<file path="src/rtl/simple_fifo_pkg.sv">
// simple_fifo_pkg: sizing helper shared by the FIFO and its pointer counters.
`default_nettype none

package simple_fifo_pkg;

   // Index width for a range of n values; never narrower than one bit.
   function automatic int idx_width(input int n);
      return (n > 1) ? $clog2(n) : 1;
   endfunction

endpackage

`default_nettype wire

</file>
<file path="src/rtl/simple_fifo_wrapping_counter.sv">
// wrapping_counter: modulo-RANGE up-counter that wraps from RANGE-1 to 0 explicitly.
`default_nettype none

module wrapping_counter
   import simple_fifo_pkg::*;
#(
   parameter int RANGE = 4,
   localparam int CW = idx_width(RANGE)
) (
   input  logic          clock,
   input  logic          resetn,
   input  logic          increment,
   output logic [CW-1:0] count
);

   logic [CW-1:0] count_q;
   logic [CW-1:0] count_d;

   // Explicit wrap keeps non-power-of-two ranges correct.
   always_comb begin
      count_d = count_q;
      if (increment) begin
         count_d = (count_q == CW'(RANGE - 1)) ? '0 : count_q + CW'(1);
      end
   end

   always_ff @(posedge clock or negedge resetn) begin
      if (!resetn) begin
         count_q <= '0;
      end else begin
         count_q <= count_d;
      end
   end

   assign count = count_q;

endmodule

`default_nettype wire

</file>
<file path="src/rtl/simple_fifo.sv">
// simple_fifo: first-word-fall-through synchronous FIFO, any DEPTH >= 2.
// Define SIMPLE_FIFO_ERROR_FLAGS_EN to add overflow/underflow pulse outputs.
`default_nettype none

module simple_fifo
   import simple_fifo_pkg::*;
#(
   parameter int WIDTH                  = 8,
   parameter int DEPTH                  = 4,
   parameter int ALMOST_FULL_THRESHOLD  = DEPTH - 1,
   parameter int ALMOST_EMPTY_THRESHOLD = 1,
   localparam int LVL_W                 = $clog2(DEPTH + 1)
) (
   input  logic             clock,
   input  logic             resetn,
   input  logic             write_enable,
   input  logic [WIDTH-1:0] write_data,
   output logic             full,
   input  logic             read_enable,
   output logic [WIDTH-1:0] read_data,
   output logic             empty,
   output logic [LVL_W-1:0] level,
   output logic             almost_full,
   output logic             almost_empty
`ifdef SIMPLE_FIFO_ERROR_FLAGS_EN
   ,
   output logic             overflow,
   output logic             underflow
`endif
);

   localparam int PTR_W = idx_width(DEPTH);

   logic [WIDTH-1:0] mem_q [DEPTH];
   logic [LVL_W-1:0] level_q;
   logic [LVL_W-1:0] level_d;
   logic [PTR_W-1:0] wr_ptr;
   logic [PTR_W-1:0] rd_ptr;
   logic             push;
   logic             pop;

   // Acceptance is gated only by the flags, so a full FIFO drops a write even
   // when a read frees a slot in the same cycle, and an empty one never bypasses.
   assign push = write_enable && !full;
   assign pop  = read_enable && !empty;

   wrapping_counter #(.RANGE(DEPTH)) u_wr_ptr (
      .clock     (clock),
      .resetn    (resetn),
      .increment (push),
      .count     (wr_ptr)
   );

   wrapping_counter #(.RANGE(DEPTH)) u_rd_ptr (
      .clock     (clock),
      .resetn    (resetn),
      .increment (pop),
      .count     (rd_ptr)
   );

   always_ff @(posedge clock) begin
      if (push) begin
         mem_q[wr_ptr] <= write_data;
      end
   end

   always_comb begin
      level_d = level_q;
      if (push && !pop) begin
         level_d = level_q + LVL_W'(1);
      end else if (pop && !push) begin
         level_d = level_q - LVL_W'(1);
      end
   end

   always_ff @(posedge clock or negedge resetn) begin
      if (!resetn) begin
         level_q <= '0;
      end else begin
         level_q <= level_d;
      end
   end

   assign level        = level_q;
   assign full         = (level_q == LVL_W'(DEPTH));
   assign empty        = (level_q == '0);
   assign almost_full  = (int'(level_q) >= ALMOST_FULL_THRESHOLD);
   assign almost_empty = (int'(level_q) <= ALMOST_EMPTY_THRESHOLD);
   assign read_data    = mem_q[rd_ptr];

`ifdef SIMPLE_FIFO_ERROR_FLAGS_EN
   logic overflow_q;
   logic underflow_q;

   always_ff @(posedge clock or negedge resetn) begin
      if (!resetn) begin
         overflow_q  <= 1'b0;
         underflow_q <= 1'b0;
      end else begin
         overflow_q  <= write_enable && full;
         underflow_q <= read_enable && empty;
      end
   end

   assign overflow  = overflow_q;
   assign underflow = underflow_q;
`endif

endmodule

`default_nettype wire

</file>
<file path="config.mk">
export PLATFORM = asap7
export DESIGN_NAME = simple_fifo
export DESIGN_NICKNAME = d
export VERILOG_FILES = /design/src/rtl/simple_fifo_pkg.sv /design/src/rtl/simple_fifo_wrapping_counter.sv /design/src/rtl/simple_fifo.sv
export SDC_FILE = /design/constraint.sdc
export NUM_CORES = 1
export LEC_CHECK = 0
export ABC_AREA = 1
export BUFFER_PORTS_ARGS = -buffer_cell BUFx2_ASAP7_75t_R
export CAP_MARGIN = 20
export CORE_ASPECT_RATIO = 0.8
export CORE_UTILIZATION = 60
export CORNER = WC
export DETAILED_ROUTE_END_ITERATION = 10
export PLACE_DENSITY = 0.83
export SYNTH_ARGS = -nofsm -noshare
export SYNTH_HDL_FRONTEND = slang
export SYNTH_SLANG_ARGS = --single-unit
</file>
<file path="constraint.sdc">
# times in ps, capacitances in fF
create_clock -name clock -period 570 [get_ports clock]
set_input_delay 28.5 -clock clock [delete_from_list [all_inputs] [get_ports clock]]
set_output_delay 28.5 -clock clock [all_outputs]
set_load 5 [all_outputs]
</file>
After elaboration in Yosys (flattened, before gate mapping)

Memory sizes are Yosys's and may differ from the RTL's.
Index checks and enable logic that the tools add are counted.

Bits in registers: 7
Logic and storage cells: 29
Memory bits (writable): 32
Bits of input ports: 12
Memories: 1

Memories:

| memory | words | width | rd ports | clocked after Yosys merged registers in | write ports | line              | source |
|---|---|---|---|---|---|---|---|
| mem_q  | 4     | 8     | 1        | 0                                       | 1           | simple_fifo.sv:34 | `logic [WIDTH-1:0] mem_q [DEPTH];` |

Add/subtract/negate cells: 4
Equal/unequal tests: 3
Reduce and logical (&&, ||, !) cells: 10
$lt $le $gt $ge: 2
Mux-type cells: 6

Operator list:

| operator                                                                          | number |
|---|---|
| 3-bit two-way mux                                                                 | 2 |
| 2-bit by 1-bit adder with 2-bit output (second input constant)                    | 2 |
| 2-bit == test (second input constant)                                             | 2 |
| 1-bit logical AND                                                                 | 4 |
| 1-bit zero test                                                                   | 4 |
| 2-bit two-way mux                                                                 | 2 |
| 3-bit by 1-bit adder with 3-bit output (second input constant)                    | 1 |
| 3-bit == test (second input constant)                                             | 1 |
| 3-bit by 2-bit >= comparator with 1-bit output (second input constant)            | 1 |
| 3-bit by 1-bit less-or-equal comparator with 1-bit output (second input constant) | 1 |
| 3-bit zero test                                                                   | 1 |
| 3-bit by 1-bit subtractor with 3-bit output (second input constant)               | 1 |
| 1-bit two-way mux                                                                 | 2 |
| 2-bit nonzero test                                                                | 1 |

Depth between registers and ports, before layout

Gate-level depths: netlist (run 1).

Depth in word-level cells: 7
Mapped depth: 7
Depth with buffers taken out: 6

Cells and area by module

From an unflattened synthesis (run 1), not the netlist that was laid out.

Cell total of the unflattened synthesis: 220
Area, all modules: 29.189 µm²

Modules (own cells, without submodules):

| module           | cells an instance | area an instance (µm²) | sequential area each (µm²) | instances |
|---|---|---|---|---|
| simple_fifo      | 200               | 26.069                 | 10.468                     | 1 |
| wrapping_counter | 10                | 1.560                  | 0.758                      | 2 |

Worst setup path after synthesis (run 1)

OpenSTA, ideal clock, no wires.

Path kind: register to register
From: register level_q[1] (netlist: level[1])
To: memory mem_q[2][0]
Path slack: 195.4 ps
Path buffers: 1
Data arrival time: 344.7 ps
Stages on the path, launching flop included: 6
Cell sequence: DFFASRHQNx1 NAND2x2 OAI21x1 OR3x1 BUFx3 OAI21x1

Word-level cells in the longest chain between the ends: 5

Ends and longest elaborated chain:

| what                                    | line              | source |
|---|---|---|
| start: declaration                      | simple_fifo.sv:35 | `logic [LVL_W-1:0] level_q;` |
| start signal: assignment                | simple_fifo.sv:80 | `level_q <= level_d;` |
| 3-bit == test                           | simple_fifo.sv:85 | `assign full = (level_q == LVL_W'(DEPTH));` |
| 1-bit zero test                         | simple_fifo.sv:44 | `assign push = write_enable && !full;` |
| 1-bit logical AND                       | simple_fifo.sv:44 |  |
| 1-bit two-way mux                       | simple_fifo.sv:62 | `if (push) begin` |
| 1-bit two-way mux (implied by the code) | simple_fifo.sv:63 | `mem_q[wr_ptr] <= write_data;` |
| end: declaration                        | simple_fifo.sv:34 |  |

Every way passes these cells.

Final worst setup path (run 1)

From: register u_rd_ptr.count_q[1] (netlist: u_rd_ptr.count[1])
To: output port read_data[3]

Word-level cells in the longest chain between the ends: 1

Ends and longest elaborated chain:

| what                     | line                               | source |
|---|---|---|
| start: declaration       | simple_fifo_wrapping_counter.sv:16 | `logic [CW-1:0] count_q;` |
| start signal: assignment | simple_fifo_wrapping_counter.sv:31 | `count_q <= count_d;` |
| memory read 4 x 8 bit    | --                                 |  |
| end: declaration         | simple_fifo.sv:20                  | `output logic [WIDTH-1:0] read_data,` |

Every way passes these cells.

==> impl_summary.md, run 1 <==
Worst setup path
The type of element capturing the critical path is a primary output. The setup check on the worst reg-to-reg path leaves a slack of ~150 ps. The type of origin of the critical path is a register. The length in cells of the worst reg-to-reg path is 4. The startpoint of the lowest-slack register-to-register path is level[1]$_DFFE_PN0P_.

The critical path starts at u_rd_ptr.count[1]$_DFFE_PN0P_. The endpoint of the worst register-to-register path is mem_q[2][5]$_DFFE_PP_. The data arrival time of the critical path is approximately 460 ps. The category of the most critical setup path is register to primary output. The maximum fanout along the worst path is 9.

The critical path ends at read_data[3]. Data on the critical path is required at its endpoint by about 540 ps.

Timing
Setup violations remaining at the end of the flow were counted as 0. Setup slack on the critical path of the routed design comes to about 78 ps. Setup repair after global routing left no endpoint under its margin. The final hold violation count was 0. The remaining max-slew budget at the tightest pin is between 40% and 50%. For this run, the top clock speed supported by timing is 2030 MHz. The final critical-path required period is 492 ps.

On the final layout, the worst hold slack is 5.45 ps. The share of the clock period used by the worst path after layout is 86.3%. At the pin with the least slew margin, the transition time is between 150 and 200 ps. The final worst clock skew is between 6 and 7 ps.

The final-report max-slew violation count came to 0. For the final routed database, the setup TNS stands at 0 ps.

Die
The starting density of the core is a little under two thirds. The I/O pin total is 27. The core region is between 50 and 60 um^2. Measured along the y axis, the die boundary spans 8.54 um. The die covers between 80 and 90 um^2. After floorplanning, the core was divided into 23 placement rows. The overall die width is about 10 um.

Yosys
For this run, the number of Yosys warnings is 1. The area share of the largest cell type after synthesis is around 29%. Sorting the synthesized cells by how often they occur yields OAI21x1, INVx1, AO21x1, DFFHQNx1, NAND2x1. By area the synthesized netlist is led by DFFHQNx1, OAI21x1, AO21x1. The synthesized netlist occupies a cell area of 32.0 um^2. The most repeated cell in the gate-level netlist after synthesis is OAI21x1. Among all flip-flop cells after synthesis, the most frequent one is DFFHQNx1. The cell count after synthesis came out at 247. The flip-flop and latch count after synthesis is 39. The distinct cell type count after synthesis is 25. After synthesis, the share of flip-flops with an asynchronous set or reset is roughly 18%. The largest total area in the synthesized netlist belongs to DFFHQNx1.

The mean post-synth cell area is 0.130 um^2. The proportion of synthesized chip area in sequential cells is a little under two fifths.

Placed design
The congestion estimate from routability-driven global placement came to roughly 0.5. The post-place instance area is approximately 34 um^2. The HPWL after detailed placement is between 300 and 400 um.

In this run the tool buffered the top-level ports with 26 buffer cells. The worst setup timing slack at the placement stage is roughly 160 ps.

Global route
The total grt overflow is 0. The first global-routing pass estimated 913 um of wire. The number of global-route vias before repair came to 1993. In the global route stage, overall resource usage came out at ~8.6%. The maximum number of pins on one net before global-route repair is 19.

Power
The clock share of power is under 10%. The share of power burned in combinational logic is slightly below 60%. The design internal power is approximately 230 uW. The worst-case IR drop observed on VDD is approximately 0.0047 V. The share of power burned in registers is 34.0%. In this run switching power makes up 46.3% of total power. Dividing total power by cell area gives a power density of between 10000 and 15000 nW/um^2. The switching power is 196 uW. In this run the static leakage power is between 300 and 400 nW.

Clock network
The clock tree synthesis step divided the H-tree into 2 levels. The later pin in the worst-skew pair is clocked with a latency of roughly 80 ps. Clock tree synthesis selected as its root buffer the cell BUFx2. In this run, post-CTS repair resized a total of 0 instances. Clock-pin slew was measured on the worst setup and hold paths at 54 ps.

The TritonCTS clock tree is built. The number of clock buffers added by TritonCTS is 5. The number of clock sinks is 39. The maximum buffer depth of the clock tree is 2.

Layout
Compared with the post-synthesis result, the final layout area differs by 10.6%. The layout cell share with drive strength beyond 1 is a little under a quarter. The area used by multi-input combinational logic is between 15 and 20 um^2. The count of antenna diodes in the layout is 0.

After routing the design area is approximately 35 um^2. The number of fill cells in the layout is 248. The final cell utilization of the core is between 70% and 80%. The sequential cell area in the final layout is roughly 12 um^2.

In the final design database the tool counted 300 nets.

Detailed routing
The routed layout has 2077 vias. In the routed design, unresolved DRC markers number 0. The routed design uses about 250 um of M3 wire.

The detailed router finished its first iteration with 38 violations. The first detailed-routing pass ran for 3 iterations. In the detailed route, the total length drawn on M4 is between 60 and 70 um. After detailed routing, the average wire length per cell comes to between 1.5 and 2 um. The total wire length after detailed routing is between 500 and 600 um. The M2 layer wirelength in the final routing is ~210 um. The number of vias per cell is slightly above 6.

The number of nets still failing antenna checks after routing is 0.

Min path
The min-delay analysis places its worst path in the category input pin to async pin.

Flow run
Max-cap violations in this run came to 0.

Status
The run finished with clean final reports.
layout by cell type, fill, tap and decap left out:
cell type / count
INVx2: 1
XOR2x2: 6
BUFx4: 1
AND2x2: 2
NOR2x2: 1
TIEHIx1: 7
XNOR2x2: 1
NOR2x1: 8
INVx4: 1
INVx1: 47
DFFASRHQNx1: 7
NAND2x1: 13
OAI21x1: 68
AO21x1: 33
XOR2x1: 1
INVx3: 1
AOI21x1: 2
OR3x1: 2
DFFHQNx1: 32
BUFx2: 45
NAND3x1: 3
BUFx4f: 2
NAND2x2: 5
flip-flops by register name (all words and copies together), names as in the netlist:
register	flops
u_rd_ptr.count	2
level	3
u_wr_ptr.count	2
mem_q	32
cells by family after synthesis:
group	after synthesis	synth area share [%]
flops	39	37.4
other cells	1	0.137
compound gates	103	34.5
simple gates	34	11.1
xor+xnor	8	4.05
buf+inv	62	12.8
worst min path at each step:
| stage | from | slack, ps | endpoint |
|---|---|---|---|
| floorplan | resetn | 0.3 | level[0]$_DFFE_PN0P_ |
| global placement | resetn | 31 | level[0]$_DFFE_PN0P_ |
| detailed placement | resetn | 31 | u_rd_ptr.count[0]$_DFFE_PN0P_ |
| CTS | resetn | 1 | level[0]$_DFFE_PN0P_ |
| global route | resetn | 2 | u_rd_ptr.count[0]$_DFFE_PN0P_ |
| finish | resetn | 5 | u_rd_ptr.count[0]$_DFFE_PN0P_ |
layer usage:
layer  vias up  part of all wire [%]  GRT usage (%)
M1         858                     -              -
M2        1084                    39           20.4
M3         113                    46           15.6
M4          22                    12           3.25
M5           0                   3.3           2.99
M6           0                     0              0
M7           -                     0              0
power groups by stage:
stage	logic (mW)	clock network (mW)	registers, mW
floorplan	0.230	0	0.140
global placement	0.242	0	0.146
detailed placement	0.244	0	0.147
CTS	0.245	0.0348	0.143
global route	0.257	0.0367	0.145
finish	0.244	0.0348	0.144
per-stage QoR:
| step | power, mW | std cells |
|---|---|---|
| after floorplan | 0.369 | 253 |
| after detailed placement | 0.390 | 316 |
| after global routing | 0.439 | 335 |
| after CTS | 0.423 | 335 |
| final | 0.423 | 335 |
| after global placement | 0.388 | 316 |
cell type report:
type	count	share of cell area [%]
tap	46	3.79
multi-input combinational	145	44.9
tie	7	0.865
timing repair buffer	40	8.23
sequential	39	33.8
inverter	50	6.42
clock buffer	8	1.98
critical path, stage by stage, from the launching register on:
cell and delay (ps):
DFFASRHQNx1 146, INVx1 83, AO21x1 48, AO21x1 40
NAND2x1 22, BUFx2 43
what timing repair did:
| action | 4_1_cts | 5_1_grt |
|---|---|---|
| hold buffers | 11 | 0 |
| endpoints found under the hold margin | 39 | 0 |
| setup buffers | 0 | 0 |
Power figures use the tool's default switching activity.
==> inputs of run 2 (changes only) <==
--- a/config.mk
+++ b/config.mk
@@ -9,10 +9,10 @@
 export BUFFER_PORTS_ARGS = -buffer_cell BUFx2_ASAP7_75t_R
 export CAP_MARGIN = 20
 export CORE_ASPECT_RATIO = 0.8
-export CORE_UTILIZATION = 60
+export CORE_UTILIZATION = 61
 export CORNER = WC
 export DETAILED_ROUTE_END_ITERATION = 10
-export PLACE_DENSITY = 0.83
+export PLACE_DENSITY = 0.81
 export SYNTH_ARGS = -nofsm -noshare
 export SYNTH_HDL_FRONTEND = slang
 export SYNTH_SLANG_ARGS = --single-unit
==> run 2 against run 1 <==
  * Wire length down 2.4%
  * Count of clock-buffer cells in the layout unchanged
  * Sequential power about the same
  * Highest routed layer unchanged
  * Non-clock buffer count down 1
  * Hold slack worse by 0.74 ps
  * Maximum frequency up 1.8%
  * First-iteration DRC count down 79%
  * Die area down 1.3%
  * Largest cell class unchanged
==> impl_summary.md, run 2 (synthesized netlist as in run 1, its figures left out) <==
Worst setup path
The maximum fanout along the worst path is 9. The required time of the worst setup path is roughly 540 ps. The category of the most critical setup path is register to primary output. The worst setup path is launched from a register.

The data arrival time of the critical path is 455 ps. The worst setup path is captured at a primary output.

Layout
The leading cell type in the layout, fill and taps excluded is OAI21x1. For this run, the post-layout net count is between 200 and 300. Ranked by flip-flop count, first place goes to mem_q.

The count of antenna diodes in the layout is 0. The number of fill cells in the layout is 286. The flip-flop count of the largest register after layout is 32.

The layout cell share with drive strength beyond 1 is between 20% and 30%. The top cell types in the final layout, fill and taps aside, are OAI21x1, INVx1, BUFx2. Relative to the synthesized area, the layout overhead comes to 9.97%.

Die
Once the floorplan was initialized, standard cells occupied between 60% and 70% of the core. The floorplan has 23 rows. The die covers around 86 um^2. The height of the die is 8.48 um. The I/O pin total is 27. From left edge to right edge, the die measures 10.1 um. The region available for standard cell placement spans around 50 um^2.

Detailed routing
The mean routed wirelength per cell is around 1.6 um. The DRC marker count from the first detailed-route iteration is 8. In this run the remaining antenna-violating nets after routing total 0. The routed via count is 2088. In the routed design, unresolved DRC markers number 0. The total wire length after detailed routing is 525 um.

The detailed-router iteration count before antenna repair is 2. Dividing the detail-routed via count by the number of cells gives approximately 6.3.

Timing
The final hold violation count is 0. The final worst clock skew is 7.41 ps. Derived from the worst setup path, the maximum achievable clock frequency is between 2000 and 2500 MHz.

The share of the clock period used by the worst path after layout is a little over four fifths. The final critical-path required period is roughly 480 ps. The actual transition at the worst max-transition pin is about 180 ps. Setup total negative slack on the finished layout was measured at 0 ps. The remaining max-slew budget at the tightest pin is 43.8%. Setup violations remaining at the end of the flow were counted as 0. The final-report max-slew violation count came to 0. The minimum setup slack in the final design is between 80 and 90 ps.

Setup repair after global routing left no endpoint under its margin.

Power
For this design the static power due to leakage is ~340 nW. The peak ir drop on the vdd network is about 0.0043 V. The power density relative to cell area is around 12000 nW/um^2.

Clock network
The TritonCTS clock tree is built. The cell at the root of the clock tree is BUFx2. The number of clock sinks is 39. The latest clock arrival within the worst-skew pair is approximately 78 ps.

TritonCTS created 5 clock buffers. In this run the number of H-tree levels came out at 2. The buffer count from post-CTS setup fixing is 0. The clock transition time at the flip-flop clock pins of the worst setup and hold paths is 53 ps. The number of hold buffers added after CTS is 11. Gates resized during post-CTS repair numbered 0. No sink is reached through more buffers than the 2 on the longest clock path.

Status
The flow ran to the end, and the final reports show no timing, DRC or antenna violations.

Placed design
The count of port buffers added during placement is 26. Summed over all nets, the half-perimeter wirelength after detailed placement is around 380 um. The worst setup timing slack at the placement stage is between 150 and 200 ps. The final weighted congestion in routability-driven placement is about 0.54.

Global route
The all-layer global routing usage is under 10%. The total grt overflow is 0. The maximum number of pins on one net before global-route repair is 20. The number of global-route vias before repair is about 1900. The first global-routing pass estimated a little under 900 um of wire.

Flow run
Across the run, the number of max-cap violations was 0.

Min path
The tightest min-delay check is of the input pin to async pin type.
run 2: cell count changes in the layout (fill, tap and decap cells not counted):
cell    previous run  this run
BUFx2             45        47
BUFx4f             2         0
BUFx4              1         0
run 2: metrics by stage:
stage	instances	cell area [um^2]	utilization [%]	hold slack (ps)	total power [mW]
after detailed placement	315	33.8	67.7	30.9	0.390
after global routing	334	35.2	70.5	1.30	0.433
after floorplan	253	32.3	-	0.252	0.369
after global placement	315	33.8	67.7	30.7	0.388
after CTS	334	35.2	70.5	2.35	0.419
final	334	35.2	70.5	4.71	0.417
run 2: worst max-delay path, stage by stage, from the launching register on:
cell	delay [ps]
DFFASRHQNx1	144
INVx1	79
AO21x1	48
AO21x1	38
NAND2x1	21
BUFx2	43
run 2: routing by layer:
layer	global-route usage (%)	share of wire (%)	up-vias	routed length, um
M1	-	-	857	-
M2	20.8	42	1104	220
M3	14.7	44	102	231
M4	2.51	10	25	55
M5	2.75	3.2	0	17
M6	0	0	0	0
M7	0	0	-	0
run 2: final timing paths:
kind / start / to / slack [ps] / cells past startpoint
setup reg to reg: level[1]$_DFFE_PN0P_ / mem_q[0][7]$_DFFE_PP_ / 152 / 4
min in group clock: read_enable / level[2]$_DFFE_PN0P_ / 9 / 5
hold reg to reg: mem_q[3][1]$_DFFE_PP_ / mem_q[3][1]$_DFFE_PP_ / 91 / 3
hold / removal: resetn / level[0]$_DFFE_PN0P_ / 5 / 4
max in group asynchronous: resetn / level[2]$_DFFE_PN0P_ / 537 / 4
setup / recovery: u_rd_ptr.count[1]$_DFFE_PN0P_ / read_data[1] / 87 / 5
run 2: cell type report:
class                      count  area [um^2]  area share, %
sequential                    39         12.0           34.0
tie                            7        0.306          0.869
tap                           46         1.34           3.81
multi-input combinational    145         15.9           45.1
clock buffer                   8        0.583           1.66
timing repair buffer          39         2.84           8.07
inverter                      50         2.27           6.46
run 2: where the power goes:
part           internal [mW]  total (mW)  switching, mW
Sequential             0.120       0.144         0.0242
Combinational         0.0916       0.242          0.150
Clock                 0.0110      0.0302         0.0192
Total                  0.222       0.417          0.194
